<file path="config.mk">
export PLATFORM = asap7
export DESIGN_NAME = core_dbg_master
export DESIGN_NICKNAME = d
export VERILOG_FILES = /design/src/rtl/core_dbg_master.sv
export SDC_FILE = /design/constraint.sdc
export NUM_CORES = 1
export LEC_CHECK = 0
export BUFFER_PORTS_ARGS = -buffer_cell BUFx2_ASAP7_75t_R
export CAP_MARGIN = 0
export CORE_MARGIN = 2
export CORE_UTILIZATION = 55
export CORNER = WC
export DETAILED_ROUTE_END_ITERATION = 10
export PLACE_DENSITY = 0.91
export SETUP_SLACK_MARGIN = 50.0
export SYNTH_ARGS = -nofsm -noshare
export SYNTH_HDL_FRONTEND = slang
export SYNTH_SLANG_ARGS = --single-unit
</file>
<file path="constraint.sdc">
# times in ps, capacitances in fF
create_clock -name clk -period 800 [get_ports clk]
set_input_delay 40 -clock clk [delete_from_list [all_inputs] [get_ports clk]]
set_output_delay 40 -clock clk [all_outputs]
set_load 0.5 [all_outputs]
</file>
<file path="src/rtl/core_dbg_master.sv">
// Initiator side of the core debug bus: takes one host request, drives it onto the bus,
// waits for the responder's done, then returns one registered response.
//
// state | meaning
// IDLE  | ready for a host request, bus idle (cmd=0)
// BUSY  | command driven on the bus, waiting for done or timeout
// DRAIN | bus released, waiting for done to fall (or timeout)
// RESP  | response presented to host until accepted
module core_dbg_master #(
  parameter int TIMEOUT_CYCLES = 1024
) (
  input  logic        clk,
  input  logic        rstn_i,

  output logic [7:0]  dbg_cmd,
  output logic [31:0] dbg_addr,
  output logic [31:0] dbg_data_dbg_dut,
  input  logic [31:0] dbg_data_dut_dbg,
  input  logic        dbg_dut_done,

  input  logic        req_valid_i,
  output logic        req_ready_o,
  input  logic [7:0]  req_cmd_i,
  input  logic [31:0] req_addr_i,
  input  logic [31:0] req_data_i,

  output logic        resp_valid_o,
  input  logic        resp_ready_i,
  output logic [31:0] resp_data_o,
  output logic        resp_err_o,
  output logic        busy_o
);

  localparam int CNT_W = $clog2(TIMEOUT_CYCLES + 1);
  localparam logic [CNT_W-1:0] CNT_LAST = CNT_W'(TIMEOUT_CYCLES - 1);
  localparam logic [CNT_W-1:0] CNT_MAX  = CNT_W'(TIMEOUT_CYCLES);

  localparam logic [1:0] S_IDLE  = 2'd0;
  localparam logic [1:0] S_BUSY  = 2'd1;
  localparam logic [1:0] S_DRAIN = 2'd2;
  localparam logic [1:0] S_RESP  = 2'd3;

  localparam logic [7:0] CMD_HALT   = 8'd1;
  localparam logic [7:0] CMD_WR_PC  = 8'd6;
  localparam logic [7:0] CMD_RD_REG = 8'd3;
  localparam logic [7:0] CMD_RD_PC  = 8'd5;

  logic [1:0]       state;
  logic [7:0]       cmd_q;
  logic [31:0]      addr_q;
  logic [31:0]      wdata_q;
  logic [31:0]      shadow_q;
  logic [31:0]      resp_data_q;
  logic             resp_err_q;
  logic [CNT_W-1:0] cnt_q;

  logic             cmd_legal;
  logic             returns_data;
  logic             cnt_expired;
  logic [CNT_W-1:0] cnt_inc;

  assign cmd_legal    = (req_cmd_i >= CMD_HALT) && (req_cmd_i <= CMD_WR_PC);
  assign returns_data = (cmd_q == CMD_RD_REG) || (cmd_q == CMD_RD_PC);
  assign cnt_expired  = (cnt_q >= CNT_LAST);
  assign cnt_inc      = (cnt_q == CNT_MAX) ? cnt_q : cnt_q + CNT_W'(1);

  assign req_ready_o      = (state == S_IDLE);
  assign busy_o           = (state != S_IDLE);
  assign resp_valid_o     = (state == S_RESP);
  assign resp_data_o      = resp_data_q;
  assign resp_err_o       = resp_err_q;
  assign dbg_cmd          = cmd_q;
  assign dbg_addr         = addr_q;
  assign dbg_data_dbg_dut = wdata_q;

  always_ff @(posedge clk or negedge rstn_i) begin
    if (!rstn_i) begin
      state       <= S_IDLE;
      cmd_q       <= 8'h0;
      addr_q      <= 32'h0;
      wdata_q     <= 32'h0;
      shadow_q    <= 32'h0;
      resp_data_q <= 32'h0;
      resp_err_q  <= 1'b0;
      cnt_q       <= '0;
    end else begin
      case (state)
        S_IDLE: begin
          cnt_q <= '0;
          if (req_valid_i) begin
            resp_data_q <= 32'h0;
            if (cmd_legal) begin
              cmd_q      <= req_cmd_i;
              addr_q     <= req_addr_i;
              wdata_q    <= req_data_i;
              resp_err_q <= 1'b0;
              state      <= S_BUSY;
            end else begin
              // screened out: answer immediately, bus never sees it
              resp_err_q <= 1'b1;
              state      <= S_RESP;
            end
          end
        end

        S_BUSY: begin
          shadow_q <= dbg_data_dut_dbg;
          if (dbg_dut_done || cnt_expired) begin
            resp_data_q <= (dbg_dut_done && returns_data) ? shadow_q : 32'h0;
            resp_err_q  <= !dbg_dut_done;
            cmd_q       <= 8'h0;
            addr_q      <= 32'h0;
            wdata_q     <= 32'h0;
            cnt_q       <= '0;
            state       <= S_DRAIN;
          end else begin
            cnt_q <= cnt_inc;
          end
        end

        S_DRAIN: begin
          // done must fall before the next command can be issued
          if (!dbg_dut_done) begin
            cnt_q <= '0;
            state <= S_RESP;
          end else if (cnt_expired) begin
            resp_err_q <= 1'b1;
            cnt_q      <= '0;
            state      <= S_RESP;
          end else begin
            cnt_q <= cnt_inc;
          end
        end

        S_RESP: begin
          if (resp_ready_i) begin
            state <= S_IDLE;
          end
        end

        default: state <= S_IDLE;
      endcase
    end
  end

endmodule

</file>
<file path="asap7_excerpts/config.mk">
# From asap7/config.mk (excerpt)
# A value set with ?= is a default, which the design's own settings replace.
export DONT_USE_CELLS          = *x1p*_ASAP7* *xp*_ASAP7*
export DONT_USE_CELLS          += SDF* ICG*
export IO_PLACER_H             ?= M4
export IO_PLACER_V             ?= M5
export MIN_ROUTING_LAYER       ?= M2
export MIN_CLK_ROUTING_LAYER   ?= M4
export MAX_ROUTING_LAYER       ?= M7
</file>
<file path="asap7_excerpts/tech.lef">
# From asap7/lef/asap7_tech_1x_201209.lef (excerpt)
LAYER M1
  TYPE ROUTING ;
  DIRECTION VERTICAL ;
  PITCH 0.036 ;
  WIDTH 0.018 ;
END M1
LAYER M2
  TYPE ROUTING ;
  DIRECTION HORIZONTAL ;
  WIDTH 0.018 ;
  PITCH 0.045 0.036 ;
END M2
LAYER M3
  TYPE ROUTING ;
  DIRECTION VERTICAL ;
  PITCH 0.036 ;
  WIDTH 0.018 ;
END M3
LAYER M4
  TYPE ROUTING ;
  DIRECTION HORIZONTAL ;
  PITCH 0.048 ;
  WIDTH 0.024 ;
END M4
LAYER M5
  TYPE ROUTING ;
  DIRECTION VERTICAL ;
  PITCH 0.048 ;
  WIDTH 0.024 ;
END M5
LAYER M6
  TYPE ROUTING ;
  DIRECTION HORIZONTAL ;
  PITCH 0.064 ;
  WIDTH 0.032 ;
END M6
LAYER M7
  TYPE ROUTING ;
  DIRECTION VERTICAL ;
  PITCH 0.064 ;
  WIDTH 0.032 ;
  TYPE ROUTING ;
  DIRECTION VERTICAL ;
END M7
# From asap7/lef/asap7sc7p5t_28_R_1x_220121a.lef (excerpt)
SITE asap7sc7p5t
  CLASS CORE ;
  SIZE 0.054 BY 0.270 ;
END asap7sc7p5t
</file>
<file path="asap7_excerpts/setRC.tcl">
# From asap7/setRC.tcl (excerpt)
# kohm/um and fF/um, for estimates until the routed wires are extracted.
set_layer_rc -layer M2 -resistance 4.62311E-02 -capacitance 1.84542E-01
set_layer_rc -layer M3 -resistance 3.63251E-02 -capacitance 1.53955E-01
set_layer_rc -layer M4 -resistance 2.03083E-02 -capacitance 1.89434E-01
set_layer_rc -layer M5 -resistance 1.93005E-02 -capacitance 1.71593E-01
set_layer_rc -layer M6 -resistance 1.18619E-02 -capacitance 1.76146E-01
set_layer_rc -layer M7 -resistance 1.25311E-02 -capacitance 1.47030E-01
set_wire_rc -signal -resistance 3.23151E-02 -capacitance 1.73323E-01
set_wire_rc -clock -resistance 5.13971E-02 -capacitance 1.44549E-01
</file>
<file path="asap7_excerpts/cells.lib">
/* An excerpt, not the whole library; the values are those that the flow read. It holds, for a
   selection of cell families, the type with the most total area after synthesis of run 1. It also
   covers part of the worst setup path after layout of run 1. Some of that path's arcs have their
   delay table, with only the index points near the path's slews and loads. Where several tables fit
   an arc's edges, the slowest sets its delay; tables that set no delay on this path are left out.
   Units and nominal conditions, the same in each file, are given once. Other cells, attributes and
   tables are omitted. */
/* asap7/lib/NLDM/asap7sc7p5t_AO_RVT_SS_nldm_211120.lib.gz */
library (asap7sc7p5t_AO_RVT_SS_nldm_211120) {
  delay_model : table_lookup;
  capacitive_load_unit (1,ff);
  leakage_power_unit : "1pW";
  time_unit : "1ps";
  voltage_unit : "1V";
  nom_temperature : 100;
  nom_voltage : 0.63;
  operating_conditions (PVT_0P63V_100C) {
    process : 1;
    temperature : 100;
    voltage : 0.63;
  }
  lu_table_template (delay_template_7x7_x1) {
    variable_1 : input_net_transition;
    variable_2 : total_output_net_capacitance;
  }
  cell (AO21x1_ASAP7_75t_R) {
    area : 0.08748;
    leakage_power () {
      value : 1595.57;
    }
    pin (Y) {
      direction : output;
      function : "(A1 * A2) + (B)";
    }
    pin (A1) {
      direction : input;
      capacitance : 0.514506;
      rise_capacitance : 0.514506;
      fall_capacitance : 0.50706;
    }
    pin (A2) {
      direction : input;
      capacitance : 0.528252;
      rise_capacitance : 0.528014;
      fall_capacitance : 0.528252;
    }
    pin (B) {
      direction : input;
      capacitance : 0.529141;
      rise_capacitance : 0.525341;
      fall_capacitance : 0.529141;
    }
  }
  cell (AOI221x1_ASAP7_75t_R) {
    area : 0.20412;
    pin (Y) {
      direction : output;
      function : "(!A1 * !B1 * !C) + (!A1 * !B2 * !C) + (!A2 * !B1 * !C) + (!A2 * !B2 * !C)";
      timing () {
        related_pin : "A1";
        timing_sense : negative_unate;
        timing_type : combinational;
        when : "(A2 * B1 * !B2 * !C)";
        cell_rise (delay_template_7x7_x1) {
          index_1 ("40, 80, 160");
          index_2 ("0.72, 1.44");
          values ( \
            "28.0411, 35.3911", \
            "32.3182, 40.7629", \
            "36.7491, 47.2099" \
          );
        }
      }
    }
    pin (A1) {
      direction : input;
      capacitance : 0.820883;
      rise_capacitance : 0.808829;
      fall_capacitance : 0.820883;
    }
    pin (A2) {
      direction : input;
      capacitance : 0.775728;
      rise_capacitance : 0.771825;
      fall_capacitance : 0.775728;
    }
    pin (B1) {
      direction : input;
      capacitance : 0.822134;
      rise_capacitance : 0.813827;
      fall_capacitance : 0.822134;
    }
    pin (B2) {
      direction : input;
      capacitance : 0.782233;
      rise_capacitance : 0.77932;
      fall_capacitance : 0.782233;
    }
    pin (C) {
      direction : input;
      capacitance : 0.816621;
      rise_capacitance : 0.816621;
      fall_capacitance : 0.814927;
    }
  }
}
/* asap7/lib/NLDM/asap7sc7p5t_INVBUF_RVT_SS_nldm_220122.lib.gz */
library (asap7sc7p5t_INVBUF_RVT_SS_nldm_211120) {
  lu_table_template (delay_template_7x7_x1) {
    variable_1 : input_net_transition;
    variable_2 : total_output_net_capacitance;
  }
  cell (BUFx3_ASAP7_75t_R) {
    area : 0.08748;
    pin (Y) {
      direction : output;
      function : "A";
      timing () {
        related_pin : "A";
        timing_sense : positive_unate;
        timing_type : combinational;
        cell_rise (delay_template_7x7_x1) {
          index_1 ("20, 40, 80, 160");
          index_2 ("46.08, 92.16");
          values ( \
            "124.384, 222.905", \
            "131.14, 229.669", \
            "141.166, 239.709", \
            "155.123, 253.688" \
          );
        }
      }
    }
    pin (A) {
      direction : input;
      capacitance : 0.587707;
      rise_capacitance : 0.587656;
      fall_capacitance : 0.587707;
    }
  }
}
/* asap7/lib/NLDM/asap7sc7p5t_SEQ_RVT_SS_nldm_220123.lib */
library (asap7sc7p5t_SEQ_RVT_SS_nldm_220123) {
  cell (DFFASRHQNx1_ASAP7_75t_R) {
    area : 0.37908;
    leakage_power () {
      value : 4004.39;
    }
    pin (QN) {
      direction : output;
      function : "IQN";
    }
    pin (CLK) {
      direction : input;
      capacitance : 0.433982;
      rise_capacitance : 0.433982;
      fall_capacitance : 0.433396;
    }
    pin (D) {
      direction : input;
      capacitance : 0.527811;
      rise_capacitance : 0.527811;
      fall_capacitance : 0.521693;
    }
    pin (RESETN) {
      direction : input;
      capacitance : 0.704025;
      rise_capacitance : 0.704025;
      fall_capacitance : 0.701066;
    }
    pin (SETN) {
      direction : input;
      capacitance : 1.02641;
      rise_capacitance : 1.02641;
      fall_capacitance : 1.0259;
    }
    ff (IQN,IQNN) {
      clear : "!SETN";
      clocked_on : "CLK";
      next_state : "!D";
      preset : "!RESETN";
    }
  }
}
/* asap7/lib/NLDM/asap7sc7p5t_SIMPLE_RVT_SS_nldm_211120.lib.gz */
library (asap7sc7p5t_SIMPLE_RVT_SS_nldm_211120) {
  lu_table_template (delay_template_7x7_x1) {
    variable_1 : input_net_transition;
    variable_2 : total_output_net_capacitance;
  }
  cell (AND3x1_ASAP7_75t_R) {
    area : 0.08748;
    leakage_power () {
      value : 1507.8;
    }
    pin (Y) {
      direction : output;
      function : "(A * B * C)";
      timing () {
        related_pin : "C";
        timing_sense : positive_unate;
        timing_type : combinational;
        cell_rise (delay_template_7x7_x1) {
          index_1 ("80, 160, 320");
          index_2 ("0.72, 1.44");
          values ( \
            "47.3412, 53.3992", \
            "56.6691, 63.0106", \
            "70.0145, 76.8904" \
          );
        }
      }
    }
    pin (A) {
      direction : input;
      capacitance : 0.548668;
      rise_capacitance : 0.547046;
      fall_capacitance : 0.548668;
    }
    pin (B) {
      direction : input;
      capacitance : 0.511133;
      rise_capacitance : 0.511133;
      fall_capacitance : 0.501984;
    }
    pin (C) {
      direction : input;
      capacitance : 0.510343;
      rise_capacitance : 0.510343;
      fall_capacitance : 0.499426;
    }
  }
  cell (OR3x1_ASAP7_75t_R) {
    area : 0.08748;
    pin (Y) {
      direction : output;
      function : "(A) + (B) + (C)";
      timing () {
        related_pin : "A";
        timing_sense : positive_unate;
        timing_type : combinational;
        cell_fall (delay_template_7x7_x1) {
          index_1 ("80, 160");
          index_2 ("2.88, 5.76, 11.52");
          values ( \
            "73.3708, 89.0467, 117.685", \
            "86.6937, 102.781, 132.016" \
          );
        }
      }
    }
    pin (A) {
      direction : input;
      capacitance : 0.549179;
      rise_capacitance : 0.549179;
      fall_capacitance : 0.548439;
    }
    pin (B) {
      direction : input;
      capacitance : 0.510903;
      rise_capacitance : 0.504309;
      fall_capacitance : 0.510903;
    }
    pin (C) {
      direction : input;
      capacitance : 0.511424;
      rise_capacitance : 0.50249;
      fall_capacitance : 0.511424;
    }
  }
}
</file>
Use of the excerpt's cells after synthesis of run 1
Cells by type: DFFASRHQNx1 (number 149, total area 56.483 µm²); AO21x1 (number 80, total area 6.998 µm²); AND3x1 (number 66, total area 5.774 µm²); OR3x1 (number 4, total area 0.350 µm²); AOI221x1 (number 1, total area 0.204 µm²); BUFx3 (number 2, total area 0.175 µm²); other types (25) (number 318, total area 26.302 µm²); all cells (number 620, total area 96.286 µm²).

Slew, load and delay along the final worst setup path of run 1
Extracted parasitics: loads include the wires, and delays are computed at the effective capacitance, not at the whole load.

Kind: register to register. Clock arrival at the launching flip-flop: 123.2 ps.

Arcs: DFFASRHQNx1 (arc CLK->QN, edge in and out rise->fall, input wire delay 0.0 ps, input transition 23.1 ps, fanout 6, load 5.39 fF, cell delay 128.2 ps, arrival at the output 251.4 ps); OR3x1 (arc A->Y, edge in and out fall->fall, input wire delay 0.3 ps, input transition 86.1 ps, fanout 10, load 6.71 fF, cell delay 94.6 ps, arrival at the output 346.3 ps); OR4x1 (arc C->Y, edge in and out fall->fall, input wire delay 0.3 ps, input transition 80.8 ps, fanout 7, load 5.90 fF, cell delay 102.4 ps, arrival at the output 448.9 ps); AOI221x1 (arc A1->Y, edge in and out fall->rise, input wire delay 1.0 ps, input transition 76.3 ps, fanout 1, load 0.68 fF, cell delay 31.5 ps, arrival at the output 481.4 ps); BUFx3 (arc A->Y, edge in and out rise->rise, input wire delay 0.1 ps, input transition 46.1 ps, fanout 67, load 47.49 fF, cell delay 113.9 ps, arrival at the output 595.4 ps); AND3x1 (arc C->Y, edge in and out rise->rise, input wire delay 41.6 ps, input transition 284.2 ps, fanout 1, load 1.00 fF, cell delay 69.6 ps, arrival at the output 706.6 ps); AO21x1 (arc B->Y, edge in and out rise->rise, input wire delay 0.1 ps, input transition 30.0 ps, fanout 1, load 0.99 fF, cell delay 29.6 ps, arrival at the output 736.4 ps).

Arrival time: 736.5 ps. Data required time: 890.2 ps. Setup slack: 153.7 ps.

==> metrics.cfg, run 1 <==
[yosys]
async_reset_ff_share_pct = 100
synth_cells = 620
ys_seq_area_share_pct = 58.7
post-synth-top-count-cell = DFFASRHQNx1
ys_ff_latch = 149
synth_top_cell_by_area = DFFASRHQNx1
ys_top_cells_by_area = DFFASRHQNx1, AO21x1, AND3x1, INVx1, OAI22x1
syn_area_um2 = 96.3
netlist.area_leader.share_pct = 58.7
yosysUniqueCellTypes = 31
syn_avg_cell_area_um2 = 0.155
yosysWarnings = 1
ys.flop_type = DFFASRHQNx1
synth_common_cells = DFFASRHQNx1, INVx1, AO21x1

[clocking]
clk_pin_slew_ps = 24
clkSinkCount = 149
postCtsSetupRepairBufs = 0
clock_latency_ps = 124
cts_tree = built
cts-hold-fix-buffers = 217
cts_htree_levels = 4
clock_path_buffers = 2
cts_buffers = 17
root_buffer = BUFx4

[die]
die_x_um = 17.2
core_um2 = 171
io_pins = 217
row_count = 48
start_util_pct = 56.4
die_h_um = 17.2
die-area_um2 = 297

[drt]
wl_m3_um = 1580
top_layer_used = M5
first_iter_violations = 308
route.detailed.drc = 0
m4_length_um = 350
vias = 8628
detail_route.wirelength_um = 2890
wl_m2_um = 768
ant_nets = 0
dr.pass1.iters = 4
routedWlPerCell_um = 2.20
via_per_inst = 6.59

[sta]
slew_viol_final = 0
hold_viol = 0
fin_crit_sh_pct = 80.8
rsz0062_at_grt = no
fmax_mhz = 1550
finalSetupViolations = 0
worst_slew_pin_slew_ps = 284
whs_ps = 1.91
post-route-min-period_ps = 646
slew_headroom_pct = 11.2
setup_tns_ps = 0
fin_skew_ps = 8.59

[layout]
area_growth_pct = 46.3
stdcell_count = 1310
antenna_cells = 0
nNetsFinal = 1310
drive_gt1_share_pct = 44.9

[flow_run]
cap_violations = 0

[global_route]
grt_start_max_net_pins = 81
grt_use_total_pct = 11.3
grt_pass1_wl_um = 4280
grt_pass1_vias = 7948
grt_overflow = 0

[worst_setup_path]
worst_ep_arrival_time_ps = 737
cp-end-kind = register
cp_max_fo = 67
crit_type = reg2reg
required_ps = 890
start_kind = register
worstReg2RegStart = cnt_q[0]
cp-startpoint = cnt_q[0]
worstRegToRegCells = 6

[pwr]
p_leak_nw = 1430
ir_worst_vdd_mv = 2.12
powerDensity_mw_per_mm2 = 5590

[place]
dp_hpwl_um = 1690
port_buffers = 216
place_inst = 1043
gp_congestion = 0.565

[run_status]
status = complete, no violations

[hold_path]
hp-class = in2async

## path summary, 6_finish.rpt
check	end	slack, ps
setup / recovery	dbg_data_dbg_dut[7]	154
hold / removal	dbg_addr[10]	2
setup reg to reg	dbg_data_dbg_dut[7]	154
hold reg to reg	resp_data_o[28]	78
max in group asynchronous	cnt_q[9]	710
min in group clk	dbg_cmd[1]	4
## state kept, by name, summed over array words and instances, names as in the netlist
signal	cells
dbg_addr	32
dbg_data_dbg_dut	32
resp_data_o	32
shadow_q	32
cnt_q	10
dbg_cmd	8
state	2
resp_err_o	1
## report_power, final
group | internal [mW] | total (mW) | switching [mW]
Sequential | 0.247 | 0.290 | 0.0427
Combinational | 0.173 | 0.337 | 0.163
Clock | 0.0871 | 0.159 | 0.0722
## logic make-up (layout without fill, tap and decap cells)
| logic type | after synthesis | count (layout) | share of synthesized area [%] |
|---|---|---|---|
| buffers and inverters | 164 | 610 | 9.71 |
| other | 1 | 149 | 0.0454 |
| and+or+nand+nor | 132 | 132 | 12.3 |
| AOI/OAI and AO/OA | 172 | 172 | 19.0 |
| DFF | 149 | 149 | 58.7 |
| xor gates and xnor gates | 2 | 2 | 0.333 |
## layer usage
layer	GRT usage [%]	vias up
M1	-	3030
M2	19.9	4501
M3	25.9	905
M4	4.08	192
M5	4.80	0
M6	0	0
M7	0	-
## cell type report
type	instances	area, um^2
flip-flops and latches	149	56.5
repair buffers	459	33.9
multi-input cells	306	30.4
fillers	642	29.9
tie cells	149	6.52
inverters	119	5.21
clock buffers	21	3.99
well taps	96	2.80
clock inverters	11	1.52
## layout by cell type, fill, tap and decap left out, types with 10 or more instances in the layout
cell	Yosys	layout
AO21x1	80	80
BUFx2	36	450
OAI21x1	10	10
INVx1	119	119
BUFx10	0	17
OAI22x1	32	32
AO21x2	30	30
NOR2x1	37	37
DFFASRHQNx1	149	149
TIEHIx1	1	149
AND3x1	66	66
## through the flow
stage	worst slack (ps)	power (mW)	area [um^2]	utilization (%)
floorplan	289	0.502	103	-
global placement	199	0.575	118	69.2
detailed placement	193	0.580	118	69.2
CTS	186	0.772	140	81.7
global route	154	0.810	141	82.5
finish	154	0.787	141	82.5
## worst max-delay path, cell delays in order (launching register included)
cell and delay, ps:
DFFASRHQNx1 128, OR3x1 95, OR4x1 102, AOI221x1 31, BUFx3 114, AND3x1 70
AO21x1 30
No activity file was read; power rests on OpenSTA's default activity.
==> run 2: changes to the inputs <==
Settings changed: CORE_UTILIZATION 55 to 48, PLACE_DENSITY 0.91 to 0.85.
Clock period 800 ps to 575 ps, I/O delays scaled along.
==> run 2 against run 1 <==
Sequential share of layout area shrank 0.85 points. Register-to-register slack lost 96 ps. Worst setup slack lost 96 ps. Non-clock buffer count grew 32. Via count shrank 2.0%.
==> metrics.cfg, run 2 (same netlist as run 1, synthesis figures left out) <==
[run_status]
status = complete, no violations

[die]
die-area_um2 = 330  ; +11%
start_util_pct = 49.6  ; -6.8 points
row_count = 51  ; +6.3%
die_h_um = 18.2  ; +5.4%
io_pins = 217  ; unchanged
die_x_um = 18.2  ; +5.4%
core_um2 = 194  ; +14%

[pwr]
totalPowerFinal_mw = 1.10  ; +40%
p_leak_nw = 1490  ; +4.3%
powerDensity_mw_per_mm2 = 7670  ; +37%
ir_worst_vdd_mv = 2.99  ; +41%

[sta]
rsz0062_at_grt = no
fin_crit_sh_pct = 90.0  ; +9.2 points
hold_viol = 0  ; unchanged
fmax_mhz = 1930  ; +25%
finalSetupViolations = 0  ; unchanged
slew_headroom_pct = 31.9  ; +21 points
worst_slew_pin_slew_ps = 218  ; -66.3 ps
fin_ws_ps = 57.7  ; -96.0 ps
setup_tns_ps = 0  ; unchanged
post-route-min-period_ps = 517  ; -129 ps
fin_skew_ps = 8.61  ; +0.0252 ps
slew_viol_final = 0  ; unchanged
whs_ps = 4.95  ; +3.04 ps

[layout]
antenna_cells = 0  ; unchanged
n_fill_cell = 793  ; +24%
final_common_cell = BUFx2
drive_gt1_share_pct = 46.3  ; +1.4 points
mostFrequentLayoutCells = BUFx2, DFFASRHQNx1, TIEHIx1
stdcell_count = 1348  ; +2.9%
area_growth_pct = 49.4
nNetsFinal = 1342  ; +2.4%

[worst_setup_path]
cp-end-kind = register
worst_ep_arrival_time_ps = 608  ; -129 ps
r2r_slack_ps = 58  ; -96 ps
cp_max_fo = 4  ; -94%
cp_slowest_cell = DFFASRHQNx1
timing.critical_path.buf_inv = 3  ; +2
worstReg2RegStart = cnt_q[7]
setup.worst_path.end = dbg_addr[27]
cpPeakStageDelay_ps = 107  ; -21 ps
required_ps = 665  ; -225 ps
start_kind = register
crit_type = reg2reg
path_cells = OR5x1 -> OR4x1 -> AOI221x1 -> BUFx3 -> BUFx2 -> AND3x1 -> BUFx2 -> AO21x1
cpMostUsedCell = BUFx2
worstRegToRegCells = 8  ; +2
cp-startpoint = cnt_q[7]
worst-path-stages = 8  ; +2
cp_top_family = simple AND/OR/NAND/NOR gates
r2r_end = dbg_addr[27]

[flow_run]
cap_violations = 0  ; unchanged

[drt]
first_iter_violations = 174  ; -44%
detail_route.wirelength_um = 2770  ; -3.9%
ant_nets = 0  ; unchanged
wl_m2_um = 761  ; -0.91%
via_per_inst = 6.27  ; -4.7%
m4_length_um = 324  ; -7.4%
dr.pass1.iters = 4  ; unchanged
route.detailed.drc = 0  ; unchanged
wl_m3_um = 1460  ; -7.7%
routedWlPerCell_um = 2.06  ; -6.6%
vias = 8458  ; -2.0%

[place]
port_buffers = 216  ; unchanged
place_inst = 1057  ; +1.3%
gp_congestion = 0.570  ; +0.88%
place_ws_ps = 62.8  ; -130 ps
dp_hpwl_um = 1700  ; +0.57%

[global_route]
grt_pass1_vias = 7865  ; -1.0%
grt_overflow = 0  ; unchanged
grt_start_max_net_pins = 87  ; +7.4%
grt_pass1_wl_um = 4070  ; -5.0%
grt_use_total_pct = 9.67  ; -1.6 points

[clocking]
clk_pin_slew_ps = 25  ; about the same
clock_path_buffers = 2  ; unchanged
clock_latency_ps = 123  ; about the same
root_buffer = BUFx4
cts_tree = built
cts_htree_levels = 4  ; unchanged
clkSinkCount = 149  ; unchanged
cts_buffers = 17  ; unchanged

[hold_path]
hp-class = in2reg

## run 2: changes by cell type in the layout (fill, tap and decap cells not counted), sizes merged
| cell | change |
|---|---|
| INV | +1 |
| CKINVDC | +1 |
| BUF | +30 |
## run 2: where the power goes
group          switching [mW]  internal, mW  total [mW]
Clock                   0.105         0.119       0.224
Combinational           0.227         0.252       0.480
Sequential             0.0562         0.344       0.400
## run 2: per-layer routing
| layer | vias to the layer above | share of wire, % | track usage (%) |
|---|---|---|---|
| M7 | - | 0.22 | 0.174 |
| M6 | 2 | 0 | 0 |
| M5 | 2 | 8.1 | 4.67 |
| M4 | 198 | 12 | 3.23 |
| M3 | 768 | 53 | 21.5 |
| M2 | 4394 | 27 | 17.6 |
| M1 | 3094 | - | - |
## run 2: area by class of cell
class                   instances  area (um^2)  share of cell area [%]
flip-flops and latches        149         56.5                    39.3
repair buffers                491         36.5                    25.4
multi-input cells             306         30.4                    21.1
tie cells                     149         6.52                    4.53
inverters                     119         5.21                    3.62
clock buffers                  19         3.78                    2.62
well taps                     102         2.97                    2.07
clock inverters                13         2.01                    1.40
## run 2: repair_timing
action / 4_1_cts / 5_1_grt
hold buffers: 220 / 29
setup endpoints to repair: 0 / 77
setup buffers: 0 / 9
hold endpoints to repair: 192 / 21
## run 2: worst min path at each step
stage / startpoint / end / slack, ps / depth (start not counted)
after global placement: dbg_data_dut_dbg[19] / shadow_q[19] / 65 / 2
after detailed placement: dbg_data_dut_dbg[24] / shadow_q[24] / 65 / 2
after CTS: req_data_i[25] / dbg_data_dbg_dut[25] / -48 / 3
after floorplan: rstn_i / cnt_q[0] / 0.5 / 0
after global routing: req_data_i[18] / dbg_data_dbg_dut[18] / -0.5 / 5
final: req_addr_i[29] / dbg_addr[29] / 5 / 5
## run 2: metrics by stage
stage	utilization [%]	area, um^2
after floorplan	-	103
after global placement	61.3	119
after detailed placement	61.3	119
after CTS	72.6	141
after global routing	74.1	144
final	74.1	144
## run 2: tightest hold or removal path, stage by stage
cell    delay, ps
BUFx2          23
BUFx2          26
BUFx2          26
AND3x1         21
AO21x1         26
==> run 3: changes to the inputs <==
Settings changed: BUFFER_PORTS_ARGS -buffer_cell BUFx2_ASAP7_75t_R to -buffer_cell BUFx4_ASAP7_75t_R, CORE_UTILIZATION 48 to 49, CTS_BUF_LIST set to BUFx2_ASAP7_75t_R, PLACE_DENSITY 0.85 to 0.86.
==> run 3 against run 2 <==
Critical path depth is 1 lower. Sequential share of layout area is 2.4 points lower. Global-route usage is 0.11 points lower. Hold slack better by 7.7 ps. Utilization is 5.7 points higher. Count of clock-buffer cells in the layout is 2 higher. Total power is 3.4% lower. Via count is 7.4% higher. Worst setup slack better by 1.2 ps. Clock skew is 5.1 ps higher. Largest power group unchanged.
==> metrics.cfg, run 3 (same netlist as run 1, synthesis figures left out) <==
[run_status]
status = complete, no violations

[sta]
rsz0062_at_grt = yes
whs_ps = 12.7  ; +7.73 ps
setup_tns_ps = 0  ; unchanged
finalSetupViolations = 0  ; unchanged
fin_crit_sh_pct = 89.8  ; -0.20 points
slew_headroom_pct = 31.2  ; -0.71 points
worst_slew_pin_slew_ps = 220  ; +2.28 ps
fin_skew_ps = 13.7  ; +5.12 ps
hold_viol = 0  ; unchanged
fmax_mhz = 1940  ; +0.22%
post-route-min-period_ps = 516  ; -1.16 ps
slew_viol_final = 0  ; unchanged

[place]
gp_congestion = 0.546  ; -4.3%
port_buffers = 216  ; unchanged
place_inst = 1054  ; -0.28%
dp_hpwl_um = 1710  ; +0.26%

[worst_setup_path]
cp-end-kind = register
worst-path-stages = 7  ; -1
crit_type = reg2reg
setup.worst_path.end = dbg_data_dbg_dut[2]
cpPeakStageDelay_ps = 117  ; +11 ps
cp_max_fo = 17  ; +13
cp_slowest_cell = DFFASRHQNx1
path_cells = OR5x1 -> OR4x1 -> AOI221x1 -> BUFx6f -> BUFx4f -> AND3x1 -> AO21x1
r2r_end = dbg_data_dbg_dut[2]
cp-startpoint = cnt_q[7]
worstRegToRegCells = 7  ; -1
timing.critical_path.buf_inv = 2  ; -1
worstReg2RegStart = cnt_q[7]
worst_ep_arrival_time_ps = 616  ; +8 ps
start_kind = register
required_ps = 675  ; +10 ps
cp_top_family = simple AND/OR/NAND/NOR gates
r2r_slack_ps = 59  ; about the same

[flow_run]
cap_violations = 0  ; unchanged

[drt]
dr.pass1.iters = 4  ; unchanged
ant_nets = 0  ; unchanged
vias = 9086  ; +7.4%
via_per_inst = 6.36  ; +1.3%
detail_route.wirelength_um = 3100  ; +12%
routedWlPerCell_um = 2.17  ; +5.4%
first_iter_violations = 233  ; +34%
route.detailed.drc = 0  ; unchanged

[global_route]
grt_start_max_net_pins = 94  ; +8.0%
grt_overflow = 0  ; unchanged
grt_pass1_vias = 7700  ; -2.1%
grt_use_total_pct = 9.56  ; -0.11 points
grt_pass1_wl_um = 3990  ; -1.9%

[clocking]
clock_path_buffers = 2  ; unchanged
cts_buffers = 17  ; unchanged
cts_htree_levels = 4  ; unchanged
clk_pin_slew_ps = 65  ; +40 ps
root_buffer = BUFx2
cts_tree = built
clkSinkCount = 149  ; unchanged
clock_latency_ps = 132  ; +8 ps

[die]
die-area_um2 = 325  ; -1.6%
start_util_pct = 50.2  ; +0.58 points
row_count = 51  ; unchanged
core_um2 = 192  ; -1.1%
die_x_um = 18.0  ; -0.80%
die_h_um = 18.0  ; -0.80%
io_pins = 217  ; unchanged

[pwr]
powerDensity_mw_per_mm2 = 6960  ; -9.2%
ir_worst_vdd_mv = 2.41  ; -19%
p_leak_nw = 1730  ; +16%
totalPowerFinal_mw = 1.07  ; -3.4%

[layout]
stdcell_count = 1429  ; +6.0%
drive_gt1_share_pct = 49.5  ; +3.2 points
area_growth_pct = 59.1
mostFrequentLayoutCells = BUFx2, BUFx4, DFFASRHQNx1, TIEHIx1, INVx1
final_common_cell = BUFx2
n_fill_cell = 687  ; -13%
antenna_cells = 0  ; unchanged
nNetsFinal = 1423  ; +6.0%

[hold_path]
hp-class = in2reg

-- run 3: changes by cell type in the layout (fill, tap and decap cells not counted), sizes merged --
cell     previous run  this run
INV               129       130
AO221               2         3
BUF               510       592
CKINVDC             3         0
-- run 3: what timing repair did --
item,CTS,global route
setup buffers,0,6
pin swaps,0,4
gates cloned,0,4
hold endpoints to repair,196,101
hold buffers,218,115
endpoints found under the setup margin,47,64
-- run 3: how the worst min path moves through the flow --
| stage | startpoint | end | slack (ps) | cells after the start |
|---|---|---|---|---|
| final | dbg_data_dut_dbg[0] | shadow_q[0] | 13 | 5 |
| after global placement | rstn_i | dbg_data_dbg_dut[26] | 73 | 1 |
| after CTS | req_data_i[29] | dbg_data_dbg_dut[29] | -52 | 3 |
| after floorplan | rstn_i | cnt_q[0] | 0.5 | 0 |
| after detailed placement | rstn_i | dbg_data_dbg_dut[26] | 74 | 1 |
| after global routing | dbg_data_dut_dbg[25] | shadow_q[25] | -1 | 5 |
-- run 3: power by group --
part / switching [mW] / internal (mW)
logic: 0.235 / 0.303
clock network: 0.0899 / 0.0371
registers: 0.0590 / 0.342
total: 0.384 / 0.681
-- run 3: final cells by class --
class | instances | area, um^2 | share of cell area (%)
inverter | 119 | 5.21 | 3.40
clock buffer | 21 | 1.53 | 1.00
timing repair buffer | 571 | 48.9 | 31.9
multi-input combinational | 307 | 30.6 | 20.0
sequential | 149 | 56.5 | 36.9
tap | 102 | 2.97 | 1.94
clock inverter | 11 | 0.962 | 0.628
tie | 149 | 6.52 | 4.26
-- run 3: stage by stage --
| step | worst slack [ps] | util [%] | instance area [um^2] |
|---|---|---|---|
| 3_5_place_dp | 55.5 | 65.2 | 125 |
| 4_1_cts | 51.8 | 74.9 | 144 |
| 3_3_place_gp | 61.8 | 65.2 | 125 |
| 2_1_floorplan | 63.8 | - | 103 |
| 5_1_grt | 41.6 | 79.8 | 153 |
| 6_report | 58.8 | 79.8 | 153 |
-- run 3: worst reg2reg max path: cells and delay by family (launching register included) --
family,cells,stage delay [ps]
AND/OR/NAND/NOR,3,203
flip-flops,1,117
buffers and inverters,2,91
AO/OA/AOI/OAI,2,77
-- run 3: per-layer routing --
metal / vias up / part of all wire [%] / routed length [um] / global-route usage, %
M4: 201 / 12 / 371 / 4.32
M7: - / 0 / 0 / 0
M6: 0 / 0 / 0 / 0
M5: 0 / 7.2 / 224 / 3.75
M3: 831 / 54 / 1690 / 21.1
M1: 3260 / - / - / -
M2: 4794 / 26 / 817 / 17.5
